$ cat config.mk
export PLATFORM = ihp-sg13g2
export DESIGN_NAME = seven_seg_scan_ctrl
export DESIGN_NICKNAME = d
export VERILOG_FILES = /design/src/rtl/seg7_pkg.sv /design/src/rtl/hex_to_seg7.sv /design/src/rtl/seven_seg_scan_ctrl.sv
export SDC_FILE = /design/constraint.sdc
export NUM_CORES = 1
export LEC_CHECK = 0
export ABC_AREA = 1
export BUFFER_PORTS_ARGS = -buffer_cell sg13g2_buf_2
export CAP_MARGIN = 20
export CELL_PAD_IN_SITES_DETAIL_PLACEMENT = 1
export CELL_PAD_IN_SITES_GLOBAL_PLACEMENT = 2
export CORE_ASPECT_RATIO = 1.5
export CORE_MARGIN = 20
export CORE_UTILIZATION = 39
export DETAILED_ROUTE_END_ITERATION = 16
export GPL_TIMING_DRIVEN = 0
export PLACE_DENSITY = 0.87
export SLEW_MARGIN = 5
export SYNTH_ARGS = -nofsm -noshare
export SYNTH_HDL_FRONTEND = slang
export SYNTH_SLANG_ARGS = --single-unit
$ cat constraint.sdc
create_clock -name clk -period 1.7 [get_ports clk]
set_input_delay 0.17 -clock clk [delete_from_list [all_inputs] [get_ports clk]]
set_output_delay 0.17 -clock clk [all_outputs]
set_load 0.02 [all_outputs]
$ cat src/rtl/seg7_pkg.sv
// Shared definitions for the seven-segment scan controller.
//   - scan_state_e : two-state slot FSM encoding (ST_BLANK, ST_SHOW)
//   - SEG_BLANK    : all segments off (active-low)
//   - GLYPH        : 16-entry hex glyph table, {g,f,e,d,c,b,a}, active-low,
//                    lowercase b and d so they differ from 8 and 0
package seg7_pkg;

  typedef enum logic {
    ST_BLANK = 1'b0,
    ST_SHOW  = 1'b1
  } scan_state_e;

  localparam logic [6:0] SEG_BLANK = 7'h7F;

  localparam logic [6:0] GLYPH [16] = '{
    7'b1000000,  // 0
    7'b1111001,  // 1
    7'b0100100,  // 2
    7'b0110000,  // 3
    7'b0011001,  // 4
    7'b0010010,  // 5
    7'b0000010,  // 6
    7'b1111000,  // 7
    7'b0000000,  // 8
    7'b0010000,  // 9
    7'b0001000,  // A
    7'b0000011,  // b
    7'b1000110,  // C
    7'b0100001,  // d
    7'b0000110,  // E
    7'b0001110   // F
  };

endpackage

$ cat src/rtl/hex_to_seg7.sv
// Combinational hex nibble -> active-low seven-segment decoder.
//   nibble : in  4  hex digit
//   seg    : out 7  {g,f,e,d,c,b,a}, active-low
module hex_to_seg7
  import seg7_pkg::*;
(
  input  logic [3:0] nibble,
  output logic [6:0] seg
);

  assign seg = GLYPH[nibble];

endmodule

$ cat src/rtl/seven_seg_scan_ctrl.sv
// Scan controller for an N-digit multiplexed common-anode seven-segment display.
// Each digit gets an equal slot of CLK_DIV cycles; the first BLANK_CYCLES of every
// slot keep all anodes off to suppress ghosting. The displayed value is held in a
// shadow register that only changes on frame boundaries, so a frame never tears.
//
// Ports:
//   clk        in   system clock, rising edge
//   rst_n      in   asynchronous active-low reset
//   value      in   4*NUM_DIGITS hex nibbles, digit 0 rightmost
//   dp_in      in   decimal point per digit, 1 = lit
//   digit_en   in   per-digit enable, sampled live
//   load       in   1-cycle strobe capturing value/dp_in for the next frame
//   seg        out  {g,f,e,d,c,b,a}, active-low
//   dp         out  decimal point, active-low
//   an         out  anodes, active-low
//   frame_done out  pulse in the last cycle of the last digit slot
//
// Build option: define SEVSEG_LZB_EN for leading-zero blanking.
module seven_seg_scan_ctrl
  import seg7_pkg::*;
#(
  parameter int NUM_DIGITS   = 4,
  parameter int CLK_DIV      = 50000,
  parameter int BLANK_CYCLES = 16
) (
  input  logic                    clk,
  input  logic                    rst_n,
  input  logic [4*NUM_DIGITS-1:0] value,
  input  logic [NUM_DIGITS-1:0]   dp_in,
  input  logic [NUM_DIGITS-1:0]   digit_en,
  input  logic                    load,
  output logic [6:0]              seg,
  output logic                    dp,
  output logic [NUM_DIGITS-1:0]   an,
  output logic                    frame_done
);

  localparam int CW = $clog2(CLK_DIV);
  localparam int IW = $clog2(NUM_DIGITS);

  logic [CW-1:0] cnt;
  logic [IW-1:0] idx;
  scan_state_e   state_q, state_d;
  logic          slot_end, frame_end;

  assign slot_end  = (cnt == CW'(CLK_DIV - 1));
  assign frame_end = slot_end && (idx == IW'(NUM_DIGITS - 1));

  // Slot counter and digit index
  always_ff @(posedge clk or negedge rst_n) begin
    if (!rst_n) begin
      cnt <= '0;
      idx <= '0;
    end else if (slot_end) begin
      cnt <= '0;
      idx <= frame_end ? '0 : idx + 1'b1;
    end else begin
      cnt <= cnt + 1'b1;
    end
  end

  always_ff @(posedge clk or negedge rst_n) begin
    if (!rst_n) state_q <= ST_BLANK;
    else        state_q <= state_d;
  end

  always_comb begin
    state_d = state_q;
    case (state_q)
      ST_BLANK: if (cnt == CW'(BLANK_CYCLES - 1)) state_d = ST_SHOW;
      ST_SHOW:  if (slot_end) state_d = ST_BLANK;
      default:  state_d = ST_BLANK;
    endcase
  end

  // Staging / shadow double buffer. The swap is keyed off the registered
  // frame_done so a load seen alongside the frame_done pin takes the bypass.
  // That cycle is always in BLANK (BLANK_CYCLES >= 1), so the shadow is never
  // read while it changes.
  logic [4*NUM_DIGITS-1:0] stg_val, shd_val;
  logic [NUM_DIGITS-1:0]   stg_dp, shd_dp;
  logic                    pending;

  always_ff @(posedge clk or negedge rst_n) begin
    if (!rst_n) begin
      stg_val <= '0;
      stg_dp  <= '0;
      shd_val <= '0;
      shd_dp  <= '0;
      pending <= 1'b0;
    end else begin
      if (load) begin
        stg_val <= value;
        stg_dp  <= dp_in;
      end
      if (frame_done) begin
        if (load) begin
          shd_val <= value;
          shd_dp  <= dp_in;
          pending <= 1'b0;
        end else if (pending) begin
          shd_val <= stg_val;
          shd_dp  <= stg_dp;
          pending <= 1'b0;
        end
      end else if (load) begin
        pending <= 1'b1;
      end
    end
  end

  // Leading-zero mask: digit i set when it and every digit above it are zero.
  logic [NUM_DIGITS-1:0] lead_zero;
`ifdef SEVSEG_LZB_EN
  logic lz_run;
  always_comb begin
    lead_zero = '0;
    lz_run    = 1'b1;
    for (int i = NUM_DIGITS - 1; i >= 1; i--) begin
      lz_run       = lz_run && (shd_val[4*i +: 4] == 4'h0);
      lead_zero[i] = lz_run;
    end
  end
`else
  assign lead_zero = '0;
`endif

  logic [3:0] nib;
  logic [6:0] glyph;

  assign nib = shd_val[{idx, 2'b00} +: 4];

  hex_to_seg7 u_dec (
    .nibble (nib),
    .seg    (glyph)
  );

  logic [NUM_DIGITS-1:0] an_d;
  logic [6:0]            seg_d;
  logic                  dp_d;

  always_comb begin
    an_d  = '1;
    seg_d = SEG_BLANK;
    dp_d  = 1'b1;
    if (state_q == ST_SHOW) begin
      dp_d = ~shd_dp[idx];
      if (!lead_zero[idx]) begin
        seg_d = glyph;
        if (digit_en[idx]) an_d[idx] = 1'b0;
      end
    end
  end

  // Registered pins: they trail the counter/state by one cycle.
  always_ff @(posedge clk or negedge rst_n) begin
    if (!rst_n) begin
      an         <= '1;
      seg        <= SEG_BLANK;
      dp         <= 1'b1;
      frame_done <= 1'b0;
    end else begin
      an         <= an_d;
      seg        <= seg_d;
      dp         <= dp_d;
      frame_done <= frame_end;
    end
  end

endmodule
==> run summary, run 1 <==
WORST SETUP PATH
--------------------------------------------------------------------------------------------
Element type at the critical path start                                                 flop
Classification of the worst setup path                                            reg -> reg
WP data required                                                                     1.88 ns
Crit path max fanout                                                                       5
CP Cell Sequence                                                                nor2_1 > inv_1 > o21ai_1 > inv_1 > nor2_1 > inv_1 > nor3_1 > a21oi_1 > nor2b_1
Worst Setup End Kind                                                                    flop
Number of buffer and inverter stages on the critical path                                  3
Most numerous cell on the critical path                                         sg13g2_inv_1
Slowest cell on crit path                                                       sg13g2_o21ai_1
Cell family with most CP delay                                                  simple AND/OR/NAND/NOR gates
Cell count of the worst reg-to-reg path                                                    9
Largest incremental delay on the critical path                                       0.24 ns
Worst Path Arrival                                                                   1.72 ns
Number of cells on the critical path                                                       9

LOGIC SYNTHESIS
--------------------------------------------------------------------------------------------
Basic-gate share of the synthesized area counting and, or, nand and nor cells          12.1%
Area fraction in compound gates after synthesis                                        6.52%
Post-synthesis xor/xnor area fraction                                                  1.81%
Main combinational cell family by area after synthesis                          simple AND/OR/NAND/NOR gates
Total nets after synthesis                                                               305
Mean area per synthesized cell                                                      20.2 um2
Cells after Synth                                                                        278
Distinct cell type count after synthesis                                                  25
Total of flip-flops plus latches after synthesis                                          73
Multiplexer share of the synthesized area                                              11.0%
Sequential fraction of the synthesis area                                              63.7%
Yosys Warn Count                                                                           1
Synth Cell Area                                                                     5620 um2

ROUTE
--------------------------------------------------------------------------------------------
Detailed-route via count                                                                2130
Routed length on Metal3                                                              3.83 mm
DRC violation count after routing                                                          0
Total routed wirelength                                                              9.93 mm
Detail Route Metal4 WL                                                                102 um
Sum of routed wire segments on Metal2                                                6.00 mm
Post-detailed-route wirelength per cell                                              27.7 um
Antenna-violating nets left                                                                0
Ratio of routed vias to standard cells                                                  5.93
Drt first-iter violations                                                                 89
Detailed Routing Iterations Pass 1                                                         4

FINAL LAYOUT
--------------------------------------------------------------------------------------------
Most frequent cells in the layout                                               sg13g2_dfrbpq_1 (73), sg13g2_inv_1 (51), sg13g2_buf_2 (39)
Post-route cell area                                                                6900 um2
Number of antenna cells inserted                                                           0
Number of nets in the layout                                                             381
Share of post-route cells with drive strength above 1                                  18.4%
Fillers                                                                                  894
Register Area                                                                       3580 um2
Most common library cell in the layout ignoring fill and taps                   sg13g2_dfrbpq_1
Multi-input combinational cell area                                                 1780 um2
Layout overhead on the synthesized area                                                22.9%

PLACE
--------------------------------------------------------------------------------------------
Buffers on Ports                                                                          39
Weighted congestion reported at the end of routability-driven placement                0.526
Post-detail-place hpwl                                                               7.37 mm
Worst setup slack after placement                                                 -0.0750 ns
Placement Cell Area                                                                 6090 um2

FLOORPLANNING
--------------------------------------------------------------------------------------------
Floorplan core area                                                                14000 um2
Vertical extent of the die                                                            187 um
Initial core utilization                                                               40.1%
Die width                                                                             138 um
Standard-cell rows                                                                        38
Area enclosed by the die boundary                                                  25800 um2
Tap Count                                                                                  0
IO Count                                                                                  40

CTS
--------------------------------------------------------------------------------------------
Source-to-sink clock delay at the later pin of the worst-skew pair                   0.30 ns
Reg clk slew, reported paths                                                         0.03 ns
Clock sink total                                                                          73
Total CTS buffers                                                                         17
H-tree lvl count                                                                           4
Clock root buffer                                                               sg13g2_buf_8
TritonCTS clock tree                                                                    done
Deepest clock path buffer count                                                            2
Quantity of hold-fixing buffers added after cts                                            0

POWER
--------------------------------------------------------------------------------------------
Static power due to leakage                                                         0.458 uW
Total Power                                                                          4560 uW
Maximum vdd drop                                                                     5.84 mV
Power density over the cells                                                      660 nW/um2

TIMING
--------------------------------------------------------------------------------------------
Final worst hold slack                                                             0.0720 ns
Transition time at the pin with the least slew margin                               0.410 ns
Unrepaired setup endpoints after global routing                                         true
Max-fanout violation count                                                                 1
Final number of hold-violating endpoints                                                   0
Relative slew slack                                                                    83.6%
Setup Viol. Count Final                                                                    0
Peak clock frequency supported by timing                                             649 MHz
Final critical path time including I/O delays and setup                              1.54 ns
Crit path setup slack, layout                                                       0.159 ns
Layout Skew                                                                        0.0116 ns
Number of pins exceeding their max-slew limit in the final report                          0
Setup TNS                                                                               0 ns
Portion of the clock cycle consumed by the worst path in the final layout              90.7%

GLOBAL ROUTING
--------------------------------------------------------------------------------------------
Via count of the first global-routing pass                                              2344
Number of antenna violations at the first check in global routing                          0
Pin count of the biggest net entering global routing                                      17
Wire length of the first global-routing pass                                         15.8 mm
Remaining global-route overflow                                                            0
GRT Overall Usage                                                                      5.75%

RUN
--------------------------------------------------------------------------------------------
Max-capacitance violation count                                                            0

MIN PATH
--------------------------------------------------------------------------------------------
Count of cells along the worst hold path                                                   3
Kind of path behind the tightest hold check                                        in -> reg

RUN STATUS
--------------------------------------------------------------------------------------------
Violations in the final reports                                                 fanout limit
Status                                                                          complete, but fails checks

state kept, by name, summed over array words and instances (netlist names):
signal and flops:
cnt 16, shd_dp 4, an 4, frame_done 1, idx 2, stg_dp 4
stg_val 16, dp 1, seg 7, pending 1, state_q 1, shd_val 16
repair_timing:
item | CTS | global route
pin swaps | 1 | 1
setup buffers | 1 | 1
endpoints found under the setup margin | 2 | 5
gates resized for setup | 0 | 3
cloned | 0 | 0
path summary, 6_finish.rpt:
| kind | start | to | slack [ns] |
|---|---|---|---|
| worst max-delay path | idx[0] | seg[0] | 0.16 |
| worst min-delay path | load | pending | 0.07 |
| worst max register to register | idx[0] | seg[0] | 0.16 |
| worst min register to register | frame_done | pending | 0.27 |
| max in group asynchronous | rst_n | seg[3] | 0.75 |
| min in group asynchronous | rst_n | stg_val[6] | 0.23 |
per-layer routing:
layer | track usage (%) | part of all wire [%] | up-vias
Metal5 | 0 | 0 | -
Metal4 | 0 | 1.0 | 0
Metal3 | 7.80 | 39 | 11
Metal2 | 16.4 | 60 | 976
Metal1 | - | - | 1143
layout make-up:
class                      instances  share of cell area (%)
sequential                        73                    51.8
multi-input combinational        156                    25.8
clock buffer                      17                    10.9
timing repair buffer              57                    7.02
inverter                          44                    3.47
clock inverter                     7                   0.552
buffer                             5                   0.526
worst register-to-register path: stages, from the launching register on:
cell	delay, ns
sg13g2_dfrbpq_1	0.22
sg13g2_nor2_1	0.20
sg13g2_inv_1	0.16
sg13g2_o21ai_1	0.24
sg13g2_inv_1	0.12
sg13g2_nor2_1	0.12
sg13g2_inv_1	0.09
sg13g2_nor3_1	0.14
sg13g2_a21oi_1	0.06
sg13g2_nor2b_1	0.08
per-stage QoR:
step,std cells,utilization [%]
after detailed placement,333,43.5
after floorplan,278,-
after CTS,358,49.2
after global placement,317,42.6
after global routing,359,49.3
final,359,49.3
cell families after synthesis:
family / after synthesis
flops: 73
mux: 34
xor+xnor: 7
simple gates: 78
buf+inv: 49
compound gates: 37
report_power, final:
group	internal (uW)	switching (uW)	total [uW]
Combinational	77.5	89.7	167
Sequential	2380	16.8	2390
Clock	1420	577	2000
Total	3870	684	4560
cells in the mapped netlist:
| library cell | number | share of area [%] |
|---|---|---|
| sg13g2_a21o_1 | 1 | 0.23 |
| sg13g2_a21oi_1 | 11 | 1.8 |
| sg13g2_a221oi_1 | 3 | 0.78 |
| sg13g2_a22oi_1 | 6 | 1.2 |
| sg13g2_and2_1 | 2 | 0.32 |
| sg13g2_and3_1 | 1 | 0.23 |
| sg13g2_and4_1 | 1 | 0.26 |
| sg13g2_buf_1 | 5 | 0.65 |
| sg13g2_dfrbpq_1 | 73 | 64 |
| sg13g2_inv_1 | 44 | 4.3 |
| sg13g2_mux2_1 | 34 | 11 |
| sg13g2_nand2_1 | 18 | 2.3 |
| sg13g2_nand2_2 | 2 | 0.39 |
| sg13g2_nand2b_2 | 1 | 0.26 |
| sg13g2_nand3_1 | 3 | 0.48 |
| sg13g2_nand4_1 | 2 | 0.39 |
| sg13g2_nor2_1 | 26 | 3.4 |
| sg13g2_nor2b_1 | 6 | 0.97 |
| sg13g2_nor2b_2 | 1 | 0.23 |
| sg13g2_nor3_1 | 10 | 1.6 |
| sg13g2_nor3_2 | 3 | 0.87 |
| sg13g2_nor4_1 | 2 | 0.39 |
| sg13g2_o21ai_1 | 16 | 2.6 |
| sg13g2_xnor2_1 | 5 | 1.3 |
| sg13g2_xor2_1 | 2 | 0.52 |
(Power assumes the default switching activity.)
==> run 2, diff against run 1 <==
Clock period 1.7 ns to 1.55 ns, I/O delays scaled along.
==> run 2 against run 1 <==
Against the previous run:
- the run still ends with fanout limit unresolved
- sequential share of layout area fell by 0.83 points
- utilization grew 0.80 points
- global-route usage hardly changed
- die area unchanged
- cell count up 3.6%
- clock power rose by 9.5%
- register-to-register slack worse by 0.08 ns
- first-iteration DRC count increased by 2.2%
==> run summary, run 2 (same netlist as run 1, synthesis figures left out) <==
ROUTE
----------------------------------------------------------------------------------------
Drt first-iter violations                                                             91
DRC violation count after routing                                                      0
Ratio of routed vias to standard cells                                              5.96
Antenna-violating nets left                                                            0
Total routed wirelength                                                          10.2 mm
Detailed-route via count                                                            2216
Post-detailed-route wirelength per cell                                          27.5 um
Detailed Routing Iterations Pass 1                                                     4

RUN STATUS
----------------------------------------------------------------------------------------
Status                                                                      complete, but fails checks
Violations in the final reports                                             fanout limit

WORST SETUP PATH
----------------------------------------------------------------------------------------
Worst Setup End Kind                                                                flop
Crit path max fanout                                                                   6
Reg-to-reg critical path startpoint                                               idx[0]
Worst Path Arrival                                                               1.64 ns
WP data required                                                                 1.71 ns
Classification of the worst setup path                                        reg -> reg
Element type at the critical path start                                             flop
Largest incremental delay on the critical path                                   0.25 ns
Critical Path Source                                                              idx[0]
Slowest cell on crit path                                                   sg13g2_dfrbpq_1
CP Cell Sequence                                                            inv_1 > nor2_2 > nand2_1 > o21ai_1 > a221oi_1 > buf_2 > buf_1 > buf_1 > nor2_1 > o21ai_1 > nor3_1

TIMING
----------------------------------------------------------------------------------------
Crit path setup slack, layout                                                  0.0740 ns
Layout Skew                                                                   0.00724 ns
Final critical path time including I/O delays and setup                          1.48 ns
Relative slew slack                                                                90.1%
Portion of the clock cycle consumed by the worst path in the final layout          95.2%
Setup Viol. Count Final                                                                0
Transition time at the pin with the least slew margin                           0.249 ns
Max-fanout violation count                                                             1
Peak clock frequency supported by timing                                         677 MHz
Number of pins exceeding their max-slew limit in the final report                      0
Final number of hold-violating endpoints                                               0

GLOBAL ROUTING
----------------------------------------------------------------------------------------
Via count of the first global-routing pass                                          2349
Wire length of the first global-routing pass                                     15.8 mm
GRT Overall Usage                                                                  5.77%
Pin count of the biggest net entering global routing                                  17
Remaining global-route overflow                                                        0
Number of antenna violations at the first check in global routing                      0

RUN
----------------------------------------------------------------------------------------
Max-capacitance violation count                                                        0

CTS
----------------------------------------------------------------------------------------
Total CTS buffers                                                                     17
H-tree lvl count                                                                       4
Reg clk slew, reported paths                                                     0.03 ns
Deepest clock path buffer count                                                        2
Clock sink total                                                                      73
Clock root buffer                                                           sg13g2_buf_8
TritonCTS clock tree                                                                done
Source-to-sink clock delay at the later pin of the worst-skew pair               0.30 ns

FLOORPLANNING
----------------------------------------------------------------------------------------
Standard-cell rows                                                                    38
Vertical extent of the die                                                        187 um
Floorplan core area                                                            14000 um2
IO Count                                                                              40
Tap Count                                                                              0
Die width                                                                         138 um
Area enclosed by the die boundary                                              25800 um2
Initial core utilization                                                           40.1%

FINAL LAYOUT
----------------------------------------------------------------------------------------
Number of nets in the layout                                                         394
Register Area                                                                   3580 um2
Most frequent cells in the layout                                           sg13g2_dfrbpq_1 (73), sg13g2_inv_1 (50), sg13g2_buf_2 (40)
Multi-input combinational cell area                                             1790 um2
Fillers                                                                              898
Layout overhead on the synthesized area                                            24.9%
Share of post-route cells with drive strength above 1                              19.1%
Most common library cell in the layout ignoring fill and taps               sg13g2_dfrbpq_1
Leading registers by flop count                                             cnt: 16 flops, shd_val: 16 flops, stg_val: 16 flops
Number of antenna cells inserted                                                       0
Layout Utilization                                                                 50.1%

POWER
----------------------------------------------------------------------------------------
Total Power                                                                      5010 uW
Clock network fraction of total power                                              43.8%
Switching fraction of total power                                                  15.1%
Net Switching                                                                     757 uW
Combinational power share                                                           3.8%
Static power due to leakage                                                     0.450 uW
Share of total power in sequential cells                                           52.4%
Maximum vdd drop                                                                 5.62 mV
Power density over the cells                                                  714 nW/um2
Int Power                                                                        4250 uW

PLACE
----------------------------------------------------------------------------------------
Worst setup slack after placement                                              -0.225 ns
Post-detail-place hpwl                                                           7.37 mm
Buffers on Ports                                                                      39
Weighted congestion reported at the end of routability-driven placement            0.526

MIN PATH
----------------------------------------------------------------------------------------
Kind of path behind the tightest hold check                                    in -> reg
Hold Startpoint                                                                     load

[run 2: cell types whose count changed in the layout (fill, tap and decap cells not counted)]
cell	before	now
sg13g2_buf_1	23	35
sg13g2_buf_2	39	40
sg13g2_inv_1	51	50
sg13g2_inv_2	0	1
sg13g2_nand2_1	18	17
sg13g2_nand2_2	2	3
sg13g2_nor2_1	24	23
sg13g2_nor2_2	2	3
sg13g2_nor3_1	9	8
sg13g2_nor3_2	4	5
[run 2: worst paths after layout]
| path | endpoint | slack [ns] | cells after the start |
|---|---|---|---|
| setup / recovery | seg[1] | 0.07 | 11 |
| hold / removal | pending | 0.06 | 3 |
| setup reg to reg | seg[1] | 0.07 | 11 |
| hold reg to reg | pending | 0.27 | 1 |
| max in group asynchronous | seg[3] | 0.61 | 5 |
| min in group asynchronous | stg_val[6] | 0.23 | 2 |
[run 2: per-stage QoR]
step / cells / TNS (ns) / cell area [um2] / hold WS (ns)
finish: 372 / 0 / 7010 / 0.0622
global route: 372 / -0.0882 / 7010 / 0.0472
CTS: 360 / 0 / 6910 / 0.0504
detailed placement: 333 / -0.476 / 6090 / 0.257
global placement: 317 / -0.173 / 5970 / 0.252
floorplan: 278 / 0 / 5620 / 0.252
[run 2: what timing repair did]
action                                  4_1_cts  5_1_grt
setup buffers                                 3       12
hold buffers                                  0        0
resized for setup                             3        4
pin swaps                                     3        5
endpoints found under the setup margin        5        7
[run 2: critical path: cells and delay by family, from the launching register on]
| family | cells | cell delay (ns) |
|---|---|---|
| simple gates | 4 | 0.49 |
| buf+inv | 4 | 0.36 |
| flops | 1 | 0.25 |
| compound gates | 3 | 0.24 |
[run 2: final cells by class]
cell class              count  share of cell area, %
plain buffers               5                  0.517
clock buffers              17                   10.7
clock inverters             7                  0.543
repair buffers             70                   8.28
inverters                  44                   3.44
flip-flops and latches     73                   51.0
multi-input cells         156                   25.6
[run 2: power groups by stage]
stage                     Sequential, uW  Combinational [uW]  Clock (uW)
after floorplan                     2640                95.4           0
after global placement              2650                 169           0
after detailed placement            2650                 183           0
after CTS                           2630                 188        2220
after global routing                2630                 210        2300
final                               2630                 189        2190
[run 2: metal layers]
layer	vias up	track usage [%]	routed length, um
Metal1	1170	-	-
Metal4	0	0	94
Metal2	1027	16.5	6200
Metal5	-	0	0
Metal3	19	7.80	3930
==> run 3, diff against run 2 <==
Settings changed: CORE_UTILIZATION 39 to 40, PLACE_DENSITY 0.87 to 0.89.
==> run 3 against run 2 <==
Against the previous run:
- the run still ends with fanout limit unresolved
- setup slack better by 0.051 ns
- utilization up 2.1 points
- count of clock-buffer cells in the layout unchanged
- power down 0.37%
- first-iteration DRC count up 64%
- flip-flop and latch count unchanged
- cell area up 0.41%
- maximum frequency up 3.5%
- critical endpoint unchanged
==> run summary, run 3 (same netlist as run 1, synthesis figures left out) <==
POWER
----------------------------------------------------------------------------------------
Power density over the cells                                                  708 nW/um2
Int Power                                                                        4250 uW
Combinational power share                                                           3.7%
Net Switching                                                                     739 uW
Static power due to leakage                                                     0.417 uW
Maximum vdd drop                                                                 3.28 mV
Switching fraction of total power                                                  14.8%
Share of total power in sequential cells                                           52.7%
Clock network fraction of total power                                              43.6%

WORST SETUP PATH
----------------------------------------------------------------------------------------
Worst Setup End Kind                                                                flop
Cell family with most CP delay                                              simple AND/OR/NAND/NOR gates
Classification of the worst setup path                                        reg -> reg
Worst Path Arrival                                                               1.60 ns
Most numerous cell on the critical path                                     sg13g2_inv_1
Number of buffer and inverter stages on the critical path                              5
CP Cell Sequence                                                            inv_1 > nor2_2 > buf_2 > inv_1 > o21ai_1 > nor3_2 > buf_1 > nor2_1 > inv_1 > o21ai_1 > nor3_1
Slowest cell on crit path                                                   sg13g2_dfrbpq_1
Element type at the critical path start                                             flop
Largest incremental delay on the critical path                                   0.25 ns
Crit path max fanout                                                                   5
WP data required                                                                 1.72 ns

CTS
----------------------------------------------------------------------------------------
H-tree lvl count                                                                       4
TritonCTS clock tree                                                                done
Quantity of hold-fixing buffers added after cts                                        0
Source-to-sink clock delay at the later pin of the worst-skew pair               0.29 ns
Deepest clock path buffer count                                                        2
Clock sink total                                                                      73
Reg clk slew, reported paths                                                     0.03 ns
Total CTS buffers                                                                     17
Clock root buffer                                                           sg13g2_buf_8

FLOORPLANNING
----------------------------------------------------------------------------------------
Initial core utilization                                                           41.6%
IO Count                                                                              40
Tap Count                                                                              0
Area enclosed by the die boundary                                              25300 um2
Floorplan core area                                                            13500 um2
Standard-cell rows                                                                    37
Die width                                                                         137 um
Vertical extent of the die                                                        185 um

TIMING
----------------------------------------------------------------------------------------
Relative slew slack                                                                90.1%
Peak clock frequency supported by timing                                         702 MHz
Layout Skew                                                                   0.00873 ns
Setup Viol. Count Final                                                                0
Number of pins exceeding their max-slew limit in the final report                      0
Transition time at the pin with the least slew margin                           0.249 ns
Final number of hold-violating endpoints                                               0
Final critical path time including I/O delays and setup                          1.43 ns
Max-fanout violation count                                                             1
Portion of the clock cycle consumed by the worst path in the final layout          92.0%

FINAL LAYOUT
----------------------------------------------------------------------------------------
Leading registers by flop count                                             cnt: 16 flops, shd_val: 16 flops, stg_val: 16 flops
Most common library cell in the layout ignoring fill and taps               sg13g2_dfrbpq_1
Most frequent cells in the layout                                           sg13g2_dfrbpq_1 (71), sg13g2_inv_1 (51), sg13g2_buf_2 (41)
Share of post-route cells with drive strength above 1                              19.7%
Post-Layout Cell Count                                                               375
Layout Utilization                                                                 52.2%
Layout overhead on the synthesized area                                            25.4%
Number of nets in the layout                                                         397
Number of antenna cells inserted                                                       0

ROUTE
----------------------------------------------------------------------------------------
Detail Route Metal4 WL                                                            257 um
Detailed-route via count                                                            2190
Routed length on Metal3                                                          3.84 mm
Drt first-iter violations                                                            149
Antenna-violating nets left                                                            0
Post-detailed-route wirelength per cell                                          27.1 um
DRC violation count after routing                                                      0
Total routed wirelength                                                          10.2 mm
Detailed Routing Iterations Pass 1                                                     4
Sum of routed wire segments on Metal2                                            6.04 mm
Ratio of routed vias to standard cells                                              5.84

PLACE
----------------------------------------------------------------------------------------
Post-detail-place hpwl                                                           7.39 mm
Buffers on Ports                                                                      39
Weighted congestion reported at the end of routability-driven placement            0.479
Dpl cells                                                                            333

GLOBAL ROUTING
----------------------------------------------------------------------------------------
GRT Overall Usage                                                                  5.88%
Pin count of the biggest net entering global routing                                  17
Number of antenna violations at the first check in global routing                      0
Wire length of the first global-routing pass                                     15.5 mm
Via count of the first global-routing pass                                          2269
Remaining global-route overflow                                                        0

RUN STATUS
----------------------------------------------------------------------------------------
Violations in the final reports                                             fanout limit
Status                                                                      complete, but fails checks

RUN
----------------------------------------------------------------------------------------
Max-capacitance violation count                                                        0

MIN PATH
----------------------------------------------------------------------------------------
Kind of path behind the tightest hold check                                    in -> reg

==> run 3: worst paths after layout <==
| path | slack, ns | cells after the start | startpoint | end |
|---|---|---|---|---|
| min in group asynchronous | 0.20 | 2 | rst_n | stg_val[6] |
| setup reg to reg | 0.12 | 11 | idx[0] | seg[1] |
| setup / recovery | 0.12 | 11 | idx[0] | seg[1] |
| max in group asynchronous | 0.64 | 5 | rst_n | cnt[5] |
| hold / removal | 0.07 | 2 | value[6] | stg_val[6] |
| hold reg to reg | 0.26 | 1 | cnt[0] | cnt[0] |
==> run 3: cell type report <==
| class | instances | area (um2) |
|---|---|---|
| flip-flops and latches | 73 | 3580 |
| inverters | 44 | 240 |
| clock buffers | 17 | 749 |
| plain buffers | 5 | 36.3 |
| fillers | 847 | 6450 |
| multi-input cells | 156 | 1800 |
| repair buffers | 73 | 604 |
| clock inverters | 7 | 38.1 |
==> run 3: power groups by stage <==
stage	logic (uW)	registers, uW	clock network [uW]
after floorplan	95.4	2640	0
after global placement	169	2650	0
after detailed placement	184	2650	0
after CTS	188	2630	2220
after global routing	208	2630	2290
final	186	2630	2180
==> run 3: layer usage <==
layer	track usage (%)	part of all wire [%]	vias to the layer above
Metal2	16.6	59	969
Metal3	7.88	38	37
Metal4	0	2.5	3
Metal1	-	-	1181
Metal5	0	0.20	-
==> run 3: timing repair <==
item,in CTS,in global routing
resized for setup,3,6
endpoints found under the hold margin,0,0
pin swaps,2,12
setup endpoints to repair,4,9
setup buffers,2,16
gates cloned,0,0
==> run 3: through the flow <==
step,cell area (um2),setup slack [ns],hold WS [ns],total power (uW),TNS (ns)
floorplan,5620,0.138,0.252,2740,0
CTS,6900,0.00141,0.0570,5030,0
detailed placement,6090,-0.140,0.262,2830,-0.257
global placement,5970,-0.102,0.251,2820,-0.161
finish,7040,0.124,0.0699,4990,0
global route,7040,-0.0189,0.0434,5130,-0.0254
